===== config.mk =====
export PLATFORM = asap7
export DESIGN_NAME = dyadic_boolean_operator_decoder_flat
export DESIGN_NICKNAME = d
export VERILOG_FILES = /design/src/rtl/dyadic_boolean_operator_decoder_pkg.sv /design/src/rtl/dyadic_boolean_operator_decoder_if.sv /design/src/rtl/dyadic_boolean_operator_decoder_observer.sv /design/src/rtl/dyadic_boolean_operator_decoder.sv /design/src/flat_wrapper.sv
export SDC_FILE = /design/constraint.sdc
export NUM_CORES = 1
export LEC_CHECK = 0
export BUFFER_PORTS_ARGS = -buffer_cell BUFx2_ASAP7_75t_R
export CORE_AREA = 1.5 1.5 8.2 8.4
export CORNER = BC
export CTS_CLUSTER_DIAMETER = 40
export DETAILED_ROUTE_END_ITERATION = 10
export DIE_AREA = 0 0 9.7 9.9
export PLACE_DENSITY = 0.84
export SYNTH_ARGS = -nofsm -noshare
export SYNTH_HDL_FRONTEND = slang
export SYNTH_SLANG_ARGS = --single-unit

===== constraint.sdc =====
# times in ps, capacitances in fF
create_clock -name clock -period 500 [get_ports clock]
set_clock_uncertainty 20 [all_clocks]
set_input_delay 50 -clock clock [delete_from_list [all_inputs] [get_ports clock]]
set_output_delay 50 -clock clock [all_outputs]
set_load 2 [all_outputs]

===== src/rtl/dyadic_boolean_operator_decoder_pkg.sv =====
// Shared truth-table definitions for the dyadic Boolean operator and its decoder.
// Truth-table bit m holds the operator output for minterm m = {A, B}.
package dyadic_boolean_operator_decoder_pkg;

    localparam int TT_WIDTH  = 4;
    localparam int SEL_WIDTH = 2;

    typedef logic [TT_WIDTH-1:0] tt_t;

    typedef enum logic [TT_WIDTH-1:0] {
        TT_FALSE       = 4'b0000,
        TT_NOR         = 4'b0001,
        TT_NOT_A_AND_B = 4'b0010,
        TT_NOT_A       = 4'b0011,
        TT_A_AND_NOT_B = 4'b0100,
        TT_NOT_B       = 4'b0101,
        TT_XOR         = 4'b0110,
        TT_NAND        = 4'b0111,
        TT_AND         = 4'b1000,
        TT_XNOR        = 4'b1001,
        TT_B           = 4'b1010,
        TT_NOT_A_OR_B  = 4'b1011,
        TT_A           = 4'b1100,
        TT_A_OR_NOT_B  = 4'b1101,
        TT_OR          = 4'b1110,
        TT_TRUE        = 4'b1111
    } tt_op_e;

    typedef enum logic {
        ST_ACCUM  = 1'b0,
        ST_REPORT = 1'b1
    } state_e;

    typedef struct packed {
        tt_t  truth_table;
        tt_t  known;
        logic conflict;
        logic complete;
    } report_t;

    function automatic report_t make_report(input tt_t known, input tt_t ones, input tt_t zeros);
        report_t rpt;
        rpt.truth_table = ones & known;
        rpt.known       = known;
        rpt.conflict    = |(ones & zeros);
        rpt.complete    = &known;
        return rpt;
    endfunction

endpackage


===== src/rtl/dyadic_boolean_operator_decoder_if.sv =====
// Sample-stream and report bundle for the decoder; the word_count signal exists
// only when DYADIC_DECODER_WORD_COUNT_EN is defined.
interface dyadic_boolean_operator_decoder_if
    import dyadic_boolean_operator_decoder_pkg::*;
#(
    parameter int WORD_WIDTH  = 8,
    parameter int COUNT_WIDTH = 16
);

    logic                  input_valid;
    logic                  input_ready;
    logic                  input_last;
    logic [WORD_WIDTH-1:0] word_A;
    logic [WORD_WIDTH-1:0] word_B;
    logic [WORD_WIDTH-1:0] result;
    logic                  output_valid;
    logic                  output_ready;
    tt_t                   truth_table;
    tt_t                   truth_table_known;
    logic                  conflict;
    logic                  complete;
`ifdef DYADIC_DECODER_WORD_COUNT_EN
    logic [COUNT_WIDTH-1:0] word_count;
`endif

    modport slave (
`ifdef DYADIC_DECODER_WORD_COUNT_EN
        output word_count,
`endif
        input  input_valid, input_last, word_A, word_B, result, output_ready,
        output input_ready, output_valid, truth_table, truth_table_known, conflict, complete
    );

    modport master (
`ifdef DYADIC_DECODER_WORD_COUNT_EN
        input  word_count,
`endif
        output input_valid, input_last, word_A, word_B, result, output_ready,
        input  input_ready, output_valid, truth_table, truth_table_known, conflict, complete
    );

endinterface


===== src/rtl/dyadic_boolean_operator_decoder_observer.sv =====
// Per-word reduction: which minterms appear in one word and whether each was
// seen producing a 1 and/or a 0.
module dyadic_minterm_observer
    import dyadic_boolean_operator_decoder_pkg::*;
#(
    parameter int WORD_WIDTH = 8
) (
    input  logic [WORD_WIDTH-1:0] word_a_i,
    input  logic [WORD_WIDTH-1:0] word_b_i,
    input  logic [WORD_WIDTH-1:0] result_i,
    output tt_t                   seen_now_o,
    output tt_t                   ones_now_o,
    output tt_t                   zeros_now_o
);

    always_comb begin
        // NOTE: every output gets a default before the loop so no path leaves one unassigned (no latches).
        seen_now_o  = '0;
        ones_now_o  = '0;
        zeros_now_o = '0;
        for (int i = 0; i < WORD_WIDTH; i++) begin
            automatic logic [SEL_WIDTH-1:0] sel = {word_a_i[i], word_b_i[i]};
            seen_now_o[sel] = 1'b1;
            if (result_i[i]) ones_now_o[sel]  = 1'b1;
            else             zeros_now_o[sel] = 1'b1;
        end
    end

endmodule


===== src/rtl/dyadic_boolean_operator_decoder.sv =====
// Recovers a dyadic operator's truth table from (A, B, result) word groups.
// Optional word counter enabled by DYADIC_DECODER_WORD_COUNT_EN.
module dyadic_boolean_operator_decoder
    import dyadic_boolean_operator_decoder_pkg::*;
#(
    parameter int WORD_WIDTH  = 8,
    parameter int COUNT_WIDTH = 16
) (
    input logic                             clock,
    input logic                             clear,
    dyadic_boolean_operator_decoder_if.slave bus
);

    state_e  state_q, state_d;
    tt_t     known_q, known_d;
    tt_t     ones_q, ones_d;
    tt_t     zeros_q, zeros_d;
    report_t report_q, report_d;
    tt_t     seen_now, ones_now, zeros_now;
    logic    in_hs, out_hs;

    dyadic_minterm_observer #(.WORD_WIDTH(WORD_WIDTH)) u_observer (
        .word_a_i    (bus.word_A),
        .word_b_i    (bus.word_B),
        .result_i    (bus.result),
        .seen_now_o  (seen_now),
        .ones_now_o  (ones_now),
        .zeros_now_o (zeros_now)
    );

    assign in_hs  = bus.input_valid  && (state_q == ST_ACCUM);
    assign out_hs = bus.output_ready && (state_q == ST_REPORT);

    always_comb begin
        state_d  = state_q;
        known_d  = known_q;
        ones_d   = ones_q;
        zeros_d  = zeros_q;
        report_d = report_q;
        if (in_hs) begin
            known_d = known_q | seen_now;
            ones_d  = ones_q  | ones_now;
            zeros_d = zeros_q | zeros_now;
            // The report is captured from the updated sums so the last word counts.
            if (bus.input_last) begin
                state_d  = ST_REPORT;
                report_d = make_report(known_d, ones_d, zeros_d);
            end
        end
        if (out_hs) begin
            state_d  = ST_ACCUM;
            known_d  = '0;
            ones_d   = '0;
            zeros_d  = '0;
            report_d = '0;
        end
    end

    always_ff @(posedge clock) begin
        // NOTE: registers use non-blocking assignments so every flop samples pre-edge values.
        if (clear) begin
            state_q  <= ST_ACCUM;
            known_q  <= '0;
            ones_q   <= '0;
            zeros_q  <= '0;
            report_q <= '0;
        end else begin
            state_q  <= state_d;
            known_q  <= known_d;
            ones_q   <= ones_d;
            zeros_q  <= zeros_d;
            report_q <= report_d;
        end
    end

    assign bus.input_ready       = (state_q == ST_ACCUM);
    assign bus.output_valid      = (state_q == ST_REPORT);
    assign bus.truth_table       = report_q.truth_table;
    assign bus.truth_table_known = report_q.known;
    assign bus.conflict          = report_q.conflict;
    assign bus.complete          = report_q.complete;

`ifdef DYADIC_DECODER_WORD_COUNT_EN
    logic [COUNT_WIDTH-1:0] count_q, count_d;

    always_comb begin
        count_d = count_q;
        if (in_hs && (count_q != '1)) count_d = count_q + 1'b1;
        if (out_hs)                   count_d = '0;
    end

    always_ff @(posedge clock) begin
        if (clear) count_q <= '0;
        else       count_q <= count_d;
    end

    assign bus.word_count = count_q;
`endif

endmodule


===== src/flat_wrapper.sv =====
// flat-port wrapper written by rule: the top's interface ports become plain ports
module dyadic_boolean_operator_decoder_flat import dyadic_boolean_operator_decoder_pkg::*;
#(
    parameter int WORD_WIDTH  = 8,
    parameter int COUNT_WIDTH = 16
)
  (clock, clear, bus_input_valid, bus_input_last, bus_word_A, bus_word_B, bus_result, bus_output_ready, bus_input_ready, bus_output_valid, bus_truth_table, bus_truth_table_known, bus_conflict, bus_complete);
  dyadic_boolean_operator_decoder_if #(.WORD_WIDTH(WORD_WIDTH), .COUNT_WIDTH(COUNT_WIDTH)) bus_i ();
  input logic clock;
  input logic clear;
  input wire logic [$bits(bus_i.input_valid)-1:0] bus_input_valid;
  input wire logic [$bits(bus_i.input_last)-1:0] bus_input_last;
  input wire logic [$bits(bus_i.word_A)-1:0] bus_word_A;
  input wire logic [$bits(bus_i.word_B)-1:0] bus_word_B;
  input wire logic [$bits(bus_i.result)-1:0] bus_result;
  input wire logic [$bits(bus_i.output_ready)-1:0] bus_output_ready;
  output wire logic [$bits(bus_i.input_ready)-1:0] bus_input_ready;
  output wire logic [$bits(bus_i.output_valid)-1:0] bus_output_valid;
  output wire logic [$bits(bus_i.truth_table)-1:0] bus_truth_table;
  output wire logic [$bits(bus_i.truth_table_known)-1:0] bus_truth_table_known;
  output wire logic [$bits(bus_i.conflict)-1:0] bus_conflict;
  output wire logic [$bits(bus_i.complete)-1:0] bus_complete;
  assign bus_i.input_valid = bus_input_valid;
  assign bus_i.input_last = bus_input_last;
  assign bus_i.word_A = bus_word_A;
  assign bus_i.word_B = bus_word_B;
  assign bus_i.result = bus_result;
  assign bus_i.output_ready = bus_output_ready;
  assign bus_input_ready = bus_i.input_ready;
  assign bus_output_valid = bus_i.output_valid;
  assign bus_truth_table = bus_i.truth_table;
  assign bus_truth_table_known = bus_i.truth_table_known;
  assign bus_conflict = bus_i.conflict;
  assign bus_complete = bus_i.complete;
  dyadic_boolean_operator_decoder #(.WORD_WIDTH(WORD_WIDTH), .COUNT_WIDTH(COUNT_WIDTH)) u_core (.clock(clock), .clear(clear), .bus(bus_i));
endmodule

* Yosys cells after proc, flatten, opt, wreduce, memory -nomap -nowiden *
Index checks and enable logic that the tools add are counted.

word-level totals
  logic and storage cells = 97
  bits in writable memories = 0
  register bits after elaboration = 23
  bits in latches = 0
  memories = 0
  memory bits (read-only) = 0
  output and inout bits = 12
  input bits = 29

operators by class
  multiply operators = 0
  equal/unequal tests = 0
  add/subtract/negate cells = 0
  div/mod/pow operators = 0
  order comparisons = 16
  bitwise operators = 27
  muxes and demuxes = 32
  shifts and indexed selects = 0
  reductions and logical operators = 14

operators by type and width
  operator                                                     count
  OR 4 bit                                                     24
  two-way mux 4 bit                                            16
  less-than comparator 2 x 3 -> 1 bit (second input constant)  8
  demux 1 bit (select 2 bit)                                   8
  >= comparator 2 x 1 -> 1 bit (second input constant)         8
  logical AND 1 bit                                            10
  AND 4 bit                                                    2
  two-way mux 1 bit                                            8
  AND reduction 4 bit                                          1
  OR reduction 4 bit                                           1
  AND reduction 2 bit                                          1
  OR reduction 2 bit                                           1
  inverter 1 bit                                               1

* Depth between registers and ports, before layout *
Gate-level depths: netlist of run 1.

  depth in word-level cells = 22
  mapped depth = 8
  mapped depth without buffers = 7

* By module *
Synthesis of run 1 repeated with hierarchy kept, for this count alone.

second synthesis, totals
  cell total of the unflattened synthesis = 218
  area total of the unflattened synthesis = 25.486 um^2

by module, submodules not included
  module                           area an instance (um^2)  sequential area each (um^2)  cells each  instances
  dyadic_boolean_operator_decoder  14.886                   6.707                        113         1
  dyadic_minterm_observer          10.600                   0.000                        105         1

* Worst setup path before layout of run 1 *
No wires, ideal clock.

  kind = input-to-reg
  start = input port bus_word_A[1]
  end = register u_core.report_q (netlist bit u_core.bus.conflict)
  setup slack = 262.0 ps
  path buffers = 1
  required time = 469.9 ps
  arrival time = 207.9 ps
  library setup time = 10.1 ps
  cell stages on the path = 8
  cells stage by stage = BUFx6f INVx2 AO33x2 OR4x1 OR3x1 AO22x1 OR3x1 OA211x2

on the way
  cells in the longest elaborated chain, start to end = 21
  elaborated cells on any way between the ends = 37
  classes of those cells = order compare: 2; mux: 16; bitwise: 17; reduce/logical: 2

ends and longest elaborated chain
  item                                                                                                       line                                                                                            source
  start, declared                                                                                            flat_wrapper.sv:13                                                                              input wire logic [$bits(bus_i.word_A)-1:0] bus_word_A;
  less-than comparator 2 x 3 -> 1 bit (not written as such) or >= comparator 2 x 1 -> 1 bit (tied branches)  dyadic_boolean_operator_decoder_observer.sv:24, dyadic_boolean_operator_decoder_observer.sv:25
  logical AND 1 bit (not written as such)                                                                    dyadic_boolean_operator_decoder_observer.sv:24, dyadic_boolean_operator_decoder_observer.sv:25
  two-way mux 1 bit (not written as such)                                                                    dyadic_boolean_operator_decoder_observer.sv:24, dyadic_boolean_operator_decoder_observer.sv:25
  demux 1 bit (select 2 bit) *                                                                               dyadic_boolean_operator_decoder_observer.sv:24, dyadic_boolean_operator_decoder_observer.sv:25
  OR 4 bit (no line)                                                                                         --
  two-way mux 4 bit                                                                                          dyadic_boolean_operator_decoder_observer.sv:24                                                  if (result_i[i]) ones_now_o[sel] = 1'b1;
  OR 4 bit (no line)                                                                                         --
  two-way mux 4 bit                                                                                          dyadic_boolean_operator_decoder_observer.sv:24
  (+5 left out)                                                                                              --
  two-way mux 4 bit                                                                                          dyadic_boolean_operator_decoder_observer.sv:24
  OR 4 bit (no line)                                                                                         --
  two-way mux 4 bit                                                                                          dyadic_boolean_operator_decoder_observer.sv:24
  OR 4 bit (no line)                                                                                         --
  two-way mux 4 bit                                                                                          dyadic_boolean_operator_decoder_observer.sv:24
  OR 4 bit, on equally long branches                                                                         dyadic_boolean_operator_decoder.sv:42, dyadic_boolean_operator_decoder.sv:43
  AND 4 bit *                                                                                                dyadic_boolean_operator_decoder_pkg.sv:45                                                       rpt.conflict = |(ones & zeros);
  OR reduction 4 bit *                                                                                       dyadic_boolean_operator_decoder_pkg.sv:45
  end signal, assigned                                                                                       dyadic_boolean_operator_decoder.sv:72                                                           report_q <= report_d;
  end, declared                                                                                              dyadic_boolean_operator_decoder.sv:18                                                           report_t report_q, report_d;

Every way passes the cells marked *; elsewhere a longest branch is shown, timed or not.
A chain may end at the register's enable or synchronous reset.

* Final worst setup path of run 1 *
  start = register u_core.state_q (netlist: u_core.bus.output_valid)
  end = register u_core.report_q (netlist bit u_core.bus.truth_table[2])

on the way
  cells in the longest elaborated chain, start to end = 3
  elaborated cells on any way between the ends = 5
  classes of those cells = bitwise: 1; reduce/logical: 4

ends and longest elaborated chain
  item                           line                                   source
  start, declared                dyadic_boolean_operator_decoder.sv:14  state_e state_q, state_d;
  start signal, assigned         dyadic_boolean_operator_decoder.sv:68  state_q <= state_d;
  inverter 1 bit                 dyadic_boolean_operator_decoder.sv:31  assign in_hs = bus.input_valid && (state_q == ST_ACCUM);
  logical AND 1 bit              dyadic_boolean_operator_decoder.sv:31
  AND reduction 2 bit (no line)  --

Several ways; a longest one is shown, not always the timed one.

==> results of run 1 <==
-- worst min path at each step --
stage | end | slack [ps]
final | u_core.bus.output_valid | 29
after global routing | u_core.bus.output_valid | 28
after CTS | u_core.bus.output_valid | 28
after detailed placement | u_core.bus.conflict | 33
after global placement | u_core.bus.conflict | 32
after floorplan | u_core.bus.complete | 31
-- worst min-delay path: cells and delay by family --
family                 cells  cell delay, ps
AO/OA/AOI/OAI              1              18
buffers and inverters      1              11
AND/OR/NAND/NOR            1              17
-- power by group --
part	total [W]	switching, W	internal (W)	leakage [nW]
clock network	0.0000317	0.0000210	0.0000108	0.174
logic	0.0000675	0.0000333	0.0000341	12.4
registers	0.0000817	0.00000427	0.0000774	3.71
total	0.000181	0.0000586	0.000122	16.3
-- sequential cells by signal, indices dropped and copies added (netlist names) --
| name | cells |
|---|---|
| u_core.bus.truth_table | 4 |
| u_core.ones_q | 4 |
| u_core.bus.conflict | 1 |
| u_core.bus.complete | 1 |
| u_core.known_q | 4 |
| u_core.zeros_q | 4 |
| u_core.bus.truth_table_known | 4 |
| u_core.bus.output_valid | 1 |
-- metal layers --
layer  wire length [um]  GRT usage [%]  up-vias
M1                    -              -      868
M2                  194          15.87     1078
M3                  278          15.47      262
M4                  102          2.465       34
M5                   32          2.606        0
M6                    0              0        0
M7                    0              0        -
-- layout make-up --
cell class              instances  share of cell area, %
repair buffers                 40                  10.30
well taps                      50                  5.152
multi-input cells             132                  52.45
flip-flops and latches         23                  23.70
inverters                      43                  7.367
clock buffers                   4                  1.030
-- stage by stage --
step,utilization [%],area (um^2),hold slack [ps]
global placement,62.47,28.01,31.80
global route,63.12,28.30,27.90
floorplan,-,25.50,31.43
finish,63.12,28.30,28.56
CTS,63.12,28.30,27.98
detailed placement,62.47,28.01,33.10
-- layout by cell type, fill, tap and decap left out, types with 4 or more instances in the layout --
cell type / instances
OR3x1_ASAP7_75t_R: 11
AND3x1_ASAP7_75t_R: 13
BUFx2_ASAP7_75t_R: 44
INVx1_ASAP7_75t_R: 29
OA33x2_ASAP7_75t_R: 6
NAND2x1_ASAP7_75t_R: 13
AO33x2_ASAP7_75t_R: 18
OA211x2_ASAP7_75t_R: 14
OR4x1_ASAP7_75t_R: 9
DFFHQNx1_ASAP7_75t_R: 23
AO21x1_ASAP7_75t_R: 4
AO22x1_ASAP7_75t_R: 12
INVx2_ASAP7_75t_R: 14
AND2x2_ASAP7_75t_R: 10
OAI21x1_ASAP7_75t_R: 4
-- cells by family (layout without fill, tap and decap cells) --
| family | count (synthesis) | after routing | share of synthesized area [%] |
|---|---|---|---|
| compound gates | 66 | 66 | 34.08 |
| simple gates | 66 | 66 | 24.13 |
| buf+inv | 59 | 87 | 15.49 |
| flops | 23 | 23 | 26.30 |
==> insert_results.sql, run 1 <==
INSERT INTO impl_metrics (metric_group, metric, value, unit) VALUES
('outcome', 'run_status', 'finished, final reports clean', ''),
('synthesis', 'ys_async_sr_fraction', '0', '%'),
('placement', 'placed_cells', '288', ''),
('routing', 'drtIter0Drc', '87', ''),
('min_path', 'hold_start', 'bus_input_last', ''),
('routing', 'drc', '0', ''),
('clock_tree', 'cts-buffers-inserted', '3', ''),
('cells_and_area', 'drive_gt1_share', '47.93', '%'),
('clock_tree', 'cts.hold.buffers_added', '0', ''),
('clock_tree', 'cts_htree_levels', '1', ''),
('setup_path', 'path_depth', '4', ''),
('routing', 'detail_route.wirelength', '608', 'um'),
('routing', 'num_vias', '2242', ''),
('setup_path', 'timing.critical_path.fanout_max', '25', ''),
('setup_path', 'reg2reg_depth', '4', ''),
('clock_tree', 'clockBufferDepth', '2', ''),
('global_route', 'grt_first_pass_wirelength', '971', 'um'),
('global_route', 'grt_start_max_net_pins', '26', ''),
('floorplanning', 'area_of_the_die', '96.03', 'um^2'),
('routing', 'postRouteAntennaNets', '0', ''),
('synthesis', 'synth_commonest_cells', '29 x INVx1_ASAP7_75t_R, 23 x DFFHQNx1_ASAP7_75t_R, 18 x AO33x2_ASAP7_75t_R', ''),
('setup_path', 'timing.critical_path.to', 'u_core.bus.truth_table[2]', ''),
('cells_and_area', 'seqCellArea', '6.707', 'um^2'),
('placement', 'io_buf_count', '40', ''),
('clock_tree', 'clock_sinks', '23', ''),
('min_path', 'hold_path_class', 'in2reg', ''),
('synthesis', 'number_of_nets_produced_by_synthesis', '243', ''),
('timing', 'rsz0062_at_grt', 'no', ''),
('timing', 'worst_pin_slew', '150.3', 'ps'),
('clock_tree', 'post_cts.resized_instances', '0', ''),
('placement', 'gp_congestion', '0.5970', ''),
('setup_path', 'timing.critical_path.required', '508', 'ps'),
('setup_path', 'setup.reg_to_reg.worst_slack', '271', 'ps'),
('floorplanning', 'number_of_cell_rows', '25', ''),
('setup_path', 'r2r_start', 'u_core.bus.output_valid', ''),
('routing', 'number_of_detailed_routing_iterations_run_before_antenna_repair', '4', ''),
('setup_path', 'crit_start', 'u_core.bus.output_valid', ''),
('timing', 'fin_setup_tns', '0', 'ps'),
('timing', 'final-max-slew-violation-count', '0', ''),
('clock_tree', 'library_cell_used_as_clock_root_buffer', 'BUFx2_ASAP7_75t_R', ''),
('global_route', 'grt_overflow', '0', ''),
('timing', 'post-route-period-util', '45.75', '%'),
('cells_and_area', 'insertedDiodeCount', '0', ''),
('clock_tree', 'number_of_buffers_inserted_by_post_cts_setup_repair', '0', ''),
('setup_path', 'worst_path_max_delay_cell', 'NAND2x1_ASAP7_75t_R', ''),
('synthesis', 'yosys-top-cells-area', 'DFFHQNx1_ASAP7_75t_R 26%, AO33x2_ASAP7_75t_R 10%, OA211x2_ASAP7_75t_R 6.4%', ''),
('synthesis', 'synth_warnings', '1', ''),
('setup_path', 'timing.critical_path.max_delay_family', 'simple AND/OR/NAND/NOR gates', ''),
('synthesis', 'synthesis.area_per_instance', '0.1192', 'um^2'),
('synthesis', 'yosys.area.top_type', 'DFFHQNx1_ASAP7_75t_R', ''),
('placement', 'detailed_place_hpwl', '485', 'um'),
('cells_and_area', 'multi_input_area', '14.84', 'um^2'),
('min_path', 'worst_hold_path.num_cells', '3', ''),
('setup_path', 'critPathCaptureType', 'flop', ''),
('setup_path', 'crit_chain', 'NAND2x1 > OR2x4 > AO22x1 > AND2x2', ''),
('clock_tree', 'clk-insertion-delay-late', '35', 'ps'),
('global_route', 'grt_util_all_layers', '7.536', '%'),
('floorplanning', 'die_width', '9.700', 'um'),
('synthesis', 'post_synth_inst_count', '214', ''),
('clock_tree', 'clk_pin_slew_worst_paths', '29', 'ps'),
('power_and_ir_drop', 'power.leakage', '16.33', 'nW'),
('power_and_ir_drop', 'p_per_area', '6393', 'nW/um^2'),
('setup_path', 'cp-start-kind', 'flop', ''),
('power_and_ir_drop', 'ir_worst_vdd', '1.492', 'mV'),
('synthesis', 'synth_cell_types', '30', ''),
('synthesis', 'primary_ff_master_synth', 'DFFHQNx1_ASAP7_75t_R', ''),
('timing', 'setup_violations', '0', ''),
('cells_and_area', 'finalNonFillerCells', '292', ''),
('synthesis', 'synthesis.area', '25.50', 'um^2'),
('cells_and_area', 'growth_of_design_area_from_synthesis_to_finish', '10.98', '%'),
('synthesis', 'seq_area_frac_synth', '26.30', '%');
No activity file was read; power rests on OpenSTA's default activity.
==> run 2, diff against run 1 <==
- CORE_AREA: 1.5 1.5 8.2 8.4 -> 1.5 1.5 8.4 8.6
- DIE_AREA: 0 0 9.7 9.9 -> 0 0 9.9 10.1
- PLACE_DENSITY: 0.84 -> 0.8
- clock period: 500 -> 230 ps (I/O delays scaled with it)
==> insert_results.sql, run 2 (synthesized netlist as in run 1, its figures left out) <==
INSERT INTO impl_metrics (metric_group, metric, value, unit) VALUES
('routing', 'number_of_detailed_routing_iterations_run_before_antenna_repair', '4', ''),
('power_and_ir_drop', 'switching_share', '30.47', '%'),
('clock_tree', 'clockBufferDepth', '2', ''),
('floorplanning', 'initial_core_util', '55.09', '%'),
('cells_and_area', 'insertedDiodeCount', '0', ''),
('routing', 'drtIter0Drc', '65', ''),
('placement', 'detailed_place_hpwl', '514.4', 'um'),
('global_route', 'grt_util_all_layers', '7.739', '%'),
('timing', 'hold_viol_final', '0', ''),
('cells_and_area', 'n_fill_cell', '265', ''),
('clock_tree', 'cts-buffers-inserted', '3', ''),
('floorplanning', 'die_width', '9.900', 'um'),
('routing', 'post_drt_wl_per_cell', '1.997', 'um'),
('cells_and_area', 'finalNetCount', '300', ''),
('power_and_ir_drop', 'clockPowerShare', '21.6', '%'),
('floorplanning', 'area_of_the_die', '99.99', 'um^2'),
('setup_path', 'cp-start-kind', 'primary input', ''),
('clock_tree', 'clk_pin_slew_worst_paths', '30', 'ps'),
('power_and_ir_drop', 'p_per_area', '14080', 'nW/um^2'),
('setup_path', 'critPathCaptureType', 'flop', ''),
('flow_run', 'drv.max_cap_violation_count', '0', ''),
('placement', 'io_buf_count', '40', ''),
('timing', 'post-route-period-util', '80.38', '%'),
('placement', 'post-place-ws', '-0.6800', 'ps'),
('timing', 'max_clock_freq', '5409', 'MHz'),
('placement', 'gp_congestion', '0.5668', ''),
('global_route', 'grt_first_pass_wirelength', '1.011', 'mm'),
('cells_and_area', 'most_frequent_standard_cell_in_the_layout_excluding_fill_and_tap_cells', 'BUFx2_ASAP7_75t_R', ''),
('power_and_ir_drop', 'power.leakage', '18.39', 'nW'),
('timing', 'timing.final.ws_setup', '45.14', 'ps'),
('clock_tree', 'library_cell_used_as_clock_root_buffer', 'BUFx2_ASAP7_75t_R', ''),
('timing', 'fin_setup_tns', '0', 'ps'),
('global_route', 'grt_overflow', '0', ''),
('setup_path', 'critPathKind', 'in2reg', ''),
('timing', 'rsz0062_at_grt', 'no', ''),
('global_route', 'grt_start_max_net_pins', '25', ''),
('cells_and_area', 'drive_gt1_share', '53.33', '%'),
('timing', 'setup_violations', '0', ''),
('outcome', 'run_status', 'finished, final reports clean', ''),
('timing', 'final-max-slew-violation-count', '0', ''),
('setup_path', 'setup.reg_to_reg.worst_slack', '48', 'ps'),
('timing', 'slew-limit-headroom', '70.88', '%'),
('floorplanning', 'number_of_cell_rows', '25', ''),
('floorplanning', 'core', '46.29', 'um^2'),
('setup_path', 'timing.critical_path.required', '246', 'ps'),
('power_and_ir_drop', 'design_power_total', '0.0004348', 'W'),
('global_route', 'first_global_vias', '2162', ''),
('setup_path', 'timing.critical_path.fanout_max', '10', ''),
('clock_tree', 'number_of_buffers_inserted_by_post_cts_setup_repair', '0', ''),
('routing', 'detail_route.wirelength', '639', 'um'),
('cells_and_area', 'mostFrequentLayoutCells', '45 x BUFx2_ASAP7_75t_R, 29 x INVx1_ASAP7_75t_R, 26 x BUFx3_ASAP7_75t_R', ''),
('power_and_ir_drop', 'total_switching_power', '0.0001325', 'W'),
('clock_tree', 'cts_htree_levels', '1', ''),
('timing', 'worst_pin_slew', '93.18', 'ps'),
('cells_and_area', 'growth_of_design_area_from_synthesis_to_finish', '21.10', '%'),
('min_path', 'hold_path_class', 'in2reg', ''),
('routing', 'num_vias', '2407', ''),
('power_and_ir_drop', 'p_int', '0.0003023', 'W'),
('setup_path', 'worstPathArrival', '201', 'ps'),
('power_and_ir_drop', 'seq_power_share', '40.8', '%'),
('clock_tree', 'tritoncts', 'done', ''),
('clock_tree', 'clk-insertion-delay-late', '37', 'ps'),
('clock_tree', 'clock_sinks', '23', ''),
('floorplanning', 'boundaryPins', '41', ''),
('routing', 'drc', '0', ''),
('power_and_ir_drop', 'ir_worst_vdd', '3.541', 'mV'),
('power_and_ir_drop', 'comb_power_share', '37.6', '%'),
('routing', 'detail_route.vias_per_cell', '7.522', ''),
('timing', 'fin_crit', '184.9', 'ps'),
('floorplanning', 'dieHeight', '10.10', 'um'),
('routing', 'postRouteAntennaNets', '0', '');
-- run 2: changes by cell type in the layout (fill, tap and decap cells not counted) --
cell	delta
BUFx12_ASAP7_75t_R	+1
BUFx3_ASAP7_75t_R	+26
BUFx2_ASAP7_75t_R	+1
-- run 2: area by class of cell --
type / count / area, um^2 / share of cell area [%]
well taps: 50 / 1.458 / 4.721
flip-flops and latches: 23 / 6.707 / 21.72
multi-input cells: 132 / 14.84 / 48.06
inverters: 43 / 2.085 / 6.752
repair buffers: 68 / 5.336 / 17.28
clock buffers: 4 / 0.4520 / 1.464
-- run 2: metal layers --
metal | up-vias | GRT usage (%) | wire [um] | part of all wire, %
M1 | 924 | - | - | -
M2 | 1205 | 17.51 | 211 | 33
M3 | 242 | 15.07 | 295 | 46
M4 | 36 | 2.579 | 100 | 16
M5 | 0 | 2.426 | 32 | 5.0
M6 | 0 | 0 | 0 | 0
M7 | - | 0 | 0 | 0
-- run 2: power groups by stage --
stage / combinational (W) / sequential, W / clock (W)
floorplan: 0.000121 / 0.000183 / 0
CTS: 0.000163 / 0.000178 / 0.0000945
finish: 0.000164 / 0.000177 / 0.0000938
global placement: 0.000161 / 0.000183 / 0
global route: 0.000170 / 0.000178 / 0.0000988
detailed placement: 0.000161 / 0.000183 / 0
-- run 2: path summary, 6_finish.rpt --
kind | startpoint | cells after the start | to
setup reg to reg | u_core.zeros_q[3] | 6 | u_core.bus.conflict
setup / recovery | bus_word_B[4] | 8 | u_core.bus.conflict
hold / removal | bus_input_last | 3 | u_core.bus.conflict
hold reg to reg | u_core.bus.conflict | 2 | u_core.bus.conflict
-- run 2: through the flow --
step	hold slack [ps]	instance area, um^2	cells	util, %
floorplan	24.77	25.50	214	-
global placement	32.66	30.28	314	65.42
detailed placement	32.43	30.28	314	65.42
CTS	5.518	30.88	320	66.71
global route	5.582	30.88	320	66.71
finish	5.680	30.88	320	66.71
-- run 2: timing repair --
| item | in CTS | in global routing |
|---|---|---|
| resized for setup | 0 | 0 |
| hold buffers | 2 | 0 |
| endpoints found under the hold margin | 1 | 0 |
-- run 2: critical path, cell delays in order --
cell and delay, ps:
BUFx2_ASAP7_75t_R 21, INVx2_ASAP7_75t_R 9, AO33x2_ASAP7_75t_R 30, OR4x1_ASAP7_75t_R 28, OR3x1_ASAP7_75t_R 24, AO22x1_ASAP7_75t_R 20, OR3x1_ASAP7_75t_R 20, OA211x2_ASAP7_75t_R 25
==> run 3, diff against run 2 <==
- CORE_AREA: 1.5 1.5 8.4 8.6 -> 1.5 1.5 8.8 9
- DIE_AREA: 0 0 9.9 10.1 -> 0 0 10.3 10.5
- PLACE_DENSITY: 0.8 -> 0.76
- clock period: 230 -> 170 ps (I/O delays scaled with it)
==> insert_results.sql, run 3 (synthesized netlist as in run 1, its figures left out) <==
INSERT INTO impl_metrics (metric_group, metric, value, unit) VALUES
('clock_tree', 'clockBufferDepth', '2', ''),
('clock_tree', 'clock_sinks', '23', ''),
('floorplanning', 'die_width', '10.30', 'um'),
('placement', 'io_buf_count', '40', ''),
('power_and_ir_drop', 'comb_power_share', '39.9', '%'),
('placement', 'gp_congestion', '0.5814', ''),
('setup_path', 'worstPathArrival', '197', 'ps'),
('setup_path', 'critPathCaptureType', 'flop', ''),
('floorplanning', 'dieHeight', '10.50', 'um'),
('floorplanning', 'number_of_cell_rows', '27', ''),
('routing', 'm3WireLength', '332', 'um'),
('placement', 'detailed_place_hpwl', '549.6', 'um'),
('outcome', 'run_status', 'finished, violations left', ''),
('routing', 'detail_route.vias_per_cell', '7.038', ''),
('timing', 'hold_viol_final', '0', ''),
('setup_path', 'timing.critical_path.max_delay_family', 'simple AND/OR/NAND/NOR gates', ''),
('power_and_ir_drop', 'seq_power_share', '39.3', '%'),
('setup_path', 'worst_path_max_delay_cell', 'DFFHQNx1_ASAP7_75t_R', ''),
('cells_and_area', 'most_frequent_standard_cell_in_the_layout_excluding_fill_and_tap_cells', 'BUFx2_ASAP7_75t_R', ''),
('global_route', 'grt_util_all_layers', '7.340', '%'),
('timing', 'final-max-slew-violation-count', '0', ''),
('setup_path', 'timing.critical_path.required', '186', 'ps'),
('clock_tree', 'clk-insertion-delay-late', '36', 'ps'),
('cells_and_area', 'finalNonFillerCells', '345', ''),
('setup_path', 'crit_path_max_incr_delay', '44', 'ps'),
('routing', 'num_vias', '2428', ''),
('timing', 'setup_violations', '1', ''),
('global_route', 'grt_overflow', '0', ''),
('cells_and_area', 'mostFrequentLayoutCells', '46 x BUFx2_ASAP7_75t_R, 42 x BUFx3_ASAP7_75t_R, 27 x INVx1_ASAP7_75t_R', ''),
('timing', 'fin_crit', '181.8', 'ps'),
('cells_and_area', 'insertedDiodeCount', '0', ''),
('timing', 'post-route-period-util', '107.0', '%'),
('routing', 'drc', '0', ''),
('routing', 'number_of_detailed_routing_iterations_run_before_antenna_repair', '4', ''),
('clock_tree', 'cts-buffers-inserted', '3', ''),
('timing', 'slew-limit-headroom', '90.11', '%'),
('power_and_ir_drop', 'power.leakage', '20.41', 'nW'),
('setup_path', 'reg2reg_depth', '6', ''),
('power_and_ir_drop', 'design_power_total', '0.0006112', 'W'),
('global_route', 'first_global_vias', '2198', ''),
('setup_path', 'setup.reg_to_reg.worst_slack', '-12', 'ps'),
('setup_path', 'timing.critical_path.fanout_max', '2', ''),
('global_route', 'grt_first_pass_wirelength', '1.048', 'mm'),
('power_and_ir_drop', 'clockPowerShare', '20.9', '%'),
('setup_path', 'timing.critical_path.to', 'u_core.bus.conflict', ''),
('power_and_ir_drop', 'ir_worst_vdd', '3.421', 'mV'),
('power_and_ir_drop', 'switching_share', '30.33', '%'),
('timing', 'timing.final.ws_setup', '-11.85', 'ps'),
('timing', 'holdWs', '5.399', 'ps'),
('setup_path', 'cp-start-kind', 'flop', ''),
('placement', 'placed_cells', '336', ''),
('cells_and_area', 'multi_input_area', '14.90', 'um^2'),
('floorplanning', 'area_of_the_die', '108.2', 'um^2'),
('timing', 'max_clock_freq', '5499', 'MHz'),
('cells_and_area', 'drive_gt1_share', '57.73', '%'),
('power_and_ir_drop', 'p_int', '0.0004259', 'W'),
('floorplanning', 'core', '52.75', 'um^2'),
('setup_path', 'regToRegEndpoint', 'u_core.bus.conflict', ''),
('timing', 'worst_pin_slew', '31.66', 'ps'),
('routing', 'detail_route.wirelength', '672', 'um'),
('routing', 'postRouteAntennaNets', '0', ''),
('setup_path', 'critPathMostFrequentCell', 'OR3x1_ASAP7_75t_R', ''),
('setup_path', 'r2r_start', 'u_core.ones_q[1]', ''),
('flow_run', 'drv.max_cap_violation_count', '0', ''),
('clock_tree', 'tritoncts', 'done', ''),
('cells_and_area', 'seqCellArea', '6.707', 'um^2'),
('routing', 'wl_m4', '80', 'um'),
('clock_tree', 'clk_pin_slew_worst_paths', '29', 'ps'),
('setup_path', 'critPathBufInv', '1', ''),
('timing', 'fin_setup_tns', '-11.85', 'ps'),
('cells_and_area', 'growth_of_design_area_from_synthesis_to_finish', '30.08', '%'),
('power_and_ir_drop', 'p_per_area', '18430', 'nW/um^2'),
('outcome', 'failed_checks', 'negative setup slack', ''),
('routing', 'drtIter0Drc', '84', ''),
('clock_tree', 'library_cell_used_as_clock_root_buffer', 'BUFx2_ASAP7_75t_R', ''),
('clock_tree', 'cts_htree_levels', '1', ''),
('setup_path', 'crit_chain', 'INVx1 > OR4x1 > OR3x1 > AO22x1 > OR3x1 > OA211x2', ''),
('floorplanning', 'boundaryPins', '41', ''),
('setup_path', 'crit_start', 'u_core.ones_q[1]', ''),
('routing', 'post_drt_wl_per_cell', '1.948', 'um'),
('min_path', 'hold_path_class', 'in2reg', ''),
('routing', 'wl_m2', '234', 'um'),
('power_and_ir_drop', 'total_switching_power', '0.0001854', 'W'),
('cells_and_area', 'finalNetCount', '321', ''),
('cells_and_area', 'n_fill_cell', '301', ''),
('global_route', 'grt_start_max_net_pins', '25', ''),
('setup_path', 'critPathKind', 'reg2reg', ''),
('floorplanning', 'initial_core_util', '48.34', '%'),
('setup_path', 'path_depth', '6', ''),
('cells_and_area', 'final_core_util', '62.88', '%'),
('timing', 'rsz0062_at_grt', 'yes', '');
-- run 3: cell types whose count changed in the layout (fill, tap and decap cells not counted) --
| cell | delta |
|---|---|
| NAND2x1_ASAP7_75t_R | -1 |
| BUFx3_ASAP7_75t_R | +16 |
| BUFx6f_ASAP7_75t_R | +4 |
| NAND2x2_ASAP7_75t_R | +1 |
| INVx3_ASAP7_75t_R | +2 |
| INVx1_ASAP7_75t_R | -2 |
| BUFx2_ASAP7_75t_R | +1 |
-- run 3: per-stage QoR --
stage / area, um^2 / worst slack (ps)
detailed placement: 32.32 / -51.50
finish: 33.17 / -11.85
floorplan: 26.26 / -30.69
global placement: 32.32 / -48.75
CTS: 33.08 / -12.98
global route: 33.17 / -16.74
-- run 3: layer usage --
metal	up-vias	part of all wire [%]	global-route usage, %
M1	966	-	-
M2	1210	35	15.70
M3	232	49	15.29
M4	20	12	1.899
M5	0	3.6	2.503
M6	0	0	0
M7	-	0	0
-- run 3: worst min-delay path, cell delays in order --
cell and delay [ps]:
BUFx2_ASAP7_75t_R 14, OR3x1_ASAP7_75t_R 14, NAND3x1_ASAP7_75t_R 8, OA211x2_ASAP7_75t_R 22
-- run 3: power groups by stage --
stage	logic [W]	clock network (W)	registers, W
final	0.000244	0.000128	0.000240
after global routing	0.000251	0.000134	0.000241
after CTS	0.000241	0.000127	0.000240
after detailed placement	0.000238	0	0.000248
after global placement	0.000236	0	0.000247
after floorplan	0.000169	0	0.000247
-- run 3: how the worst min path moves through the flow --
stage                                    from                       to  slack (ps)  cells after the start
after CTS                       bus_result[0]        u_core.zeros_q[0]           5                      4
after floorplan               bus_input_valid  u_core.bus.output_valid          19                      2
final                           bus_result[0]        u_core.zeros_q[0]           5                      4
after global placement    u_core.bus.complete      u_core.bus.complete          32                      2
after global routing           bus_input_last  u_core.bus.output_valid           5                      4
after detailed placement  u_core.bus.conflict      u_core.bus.conflict          33                      2
-- run 3: final cells by class --
class / instances / area share (%)
timing repair buffer: 89 / 22.29
tap: 54 / 4.747
clock buffer: 4 / 1.363
inverter: 43 / 6.462
multi-input combinational: 132 / 44.92
sequential: 23 / 20.22
-- run 3: what timing repair did --
action | in CTS | in global routing
setup endpoints to repair | 1 | 4
gates resized for setup | 0 | 1
endpoints found under the hold margin | 9 | 0
cloned | 0 | 1
hold buffers | 3 | 0
setup buffers | 1 | 0
pin swaps | 3 | 2
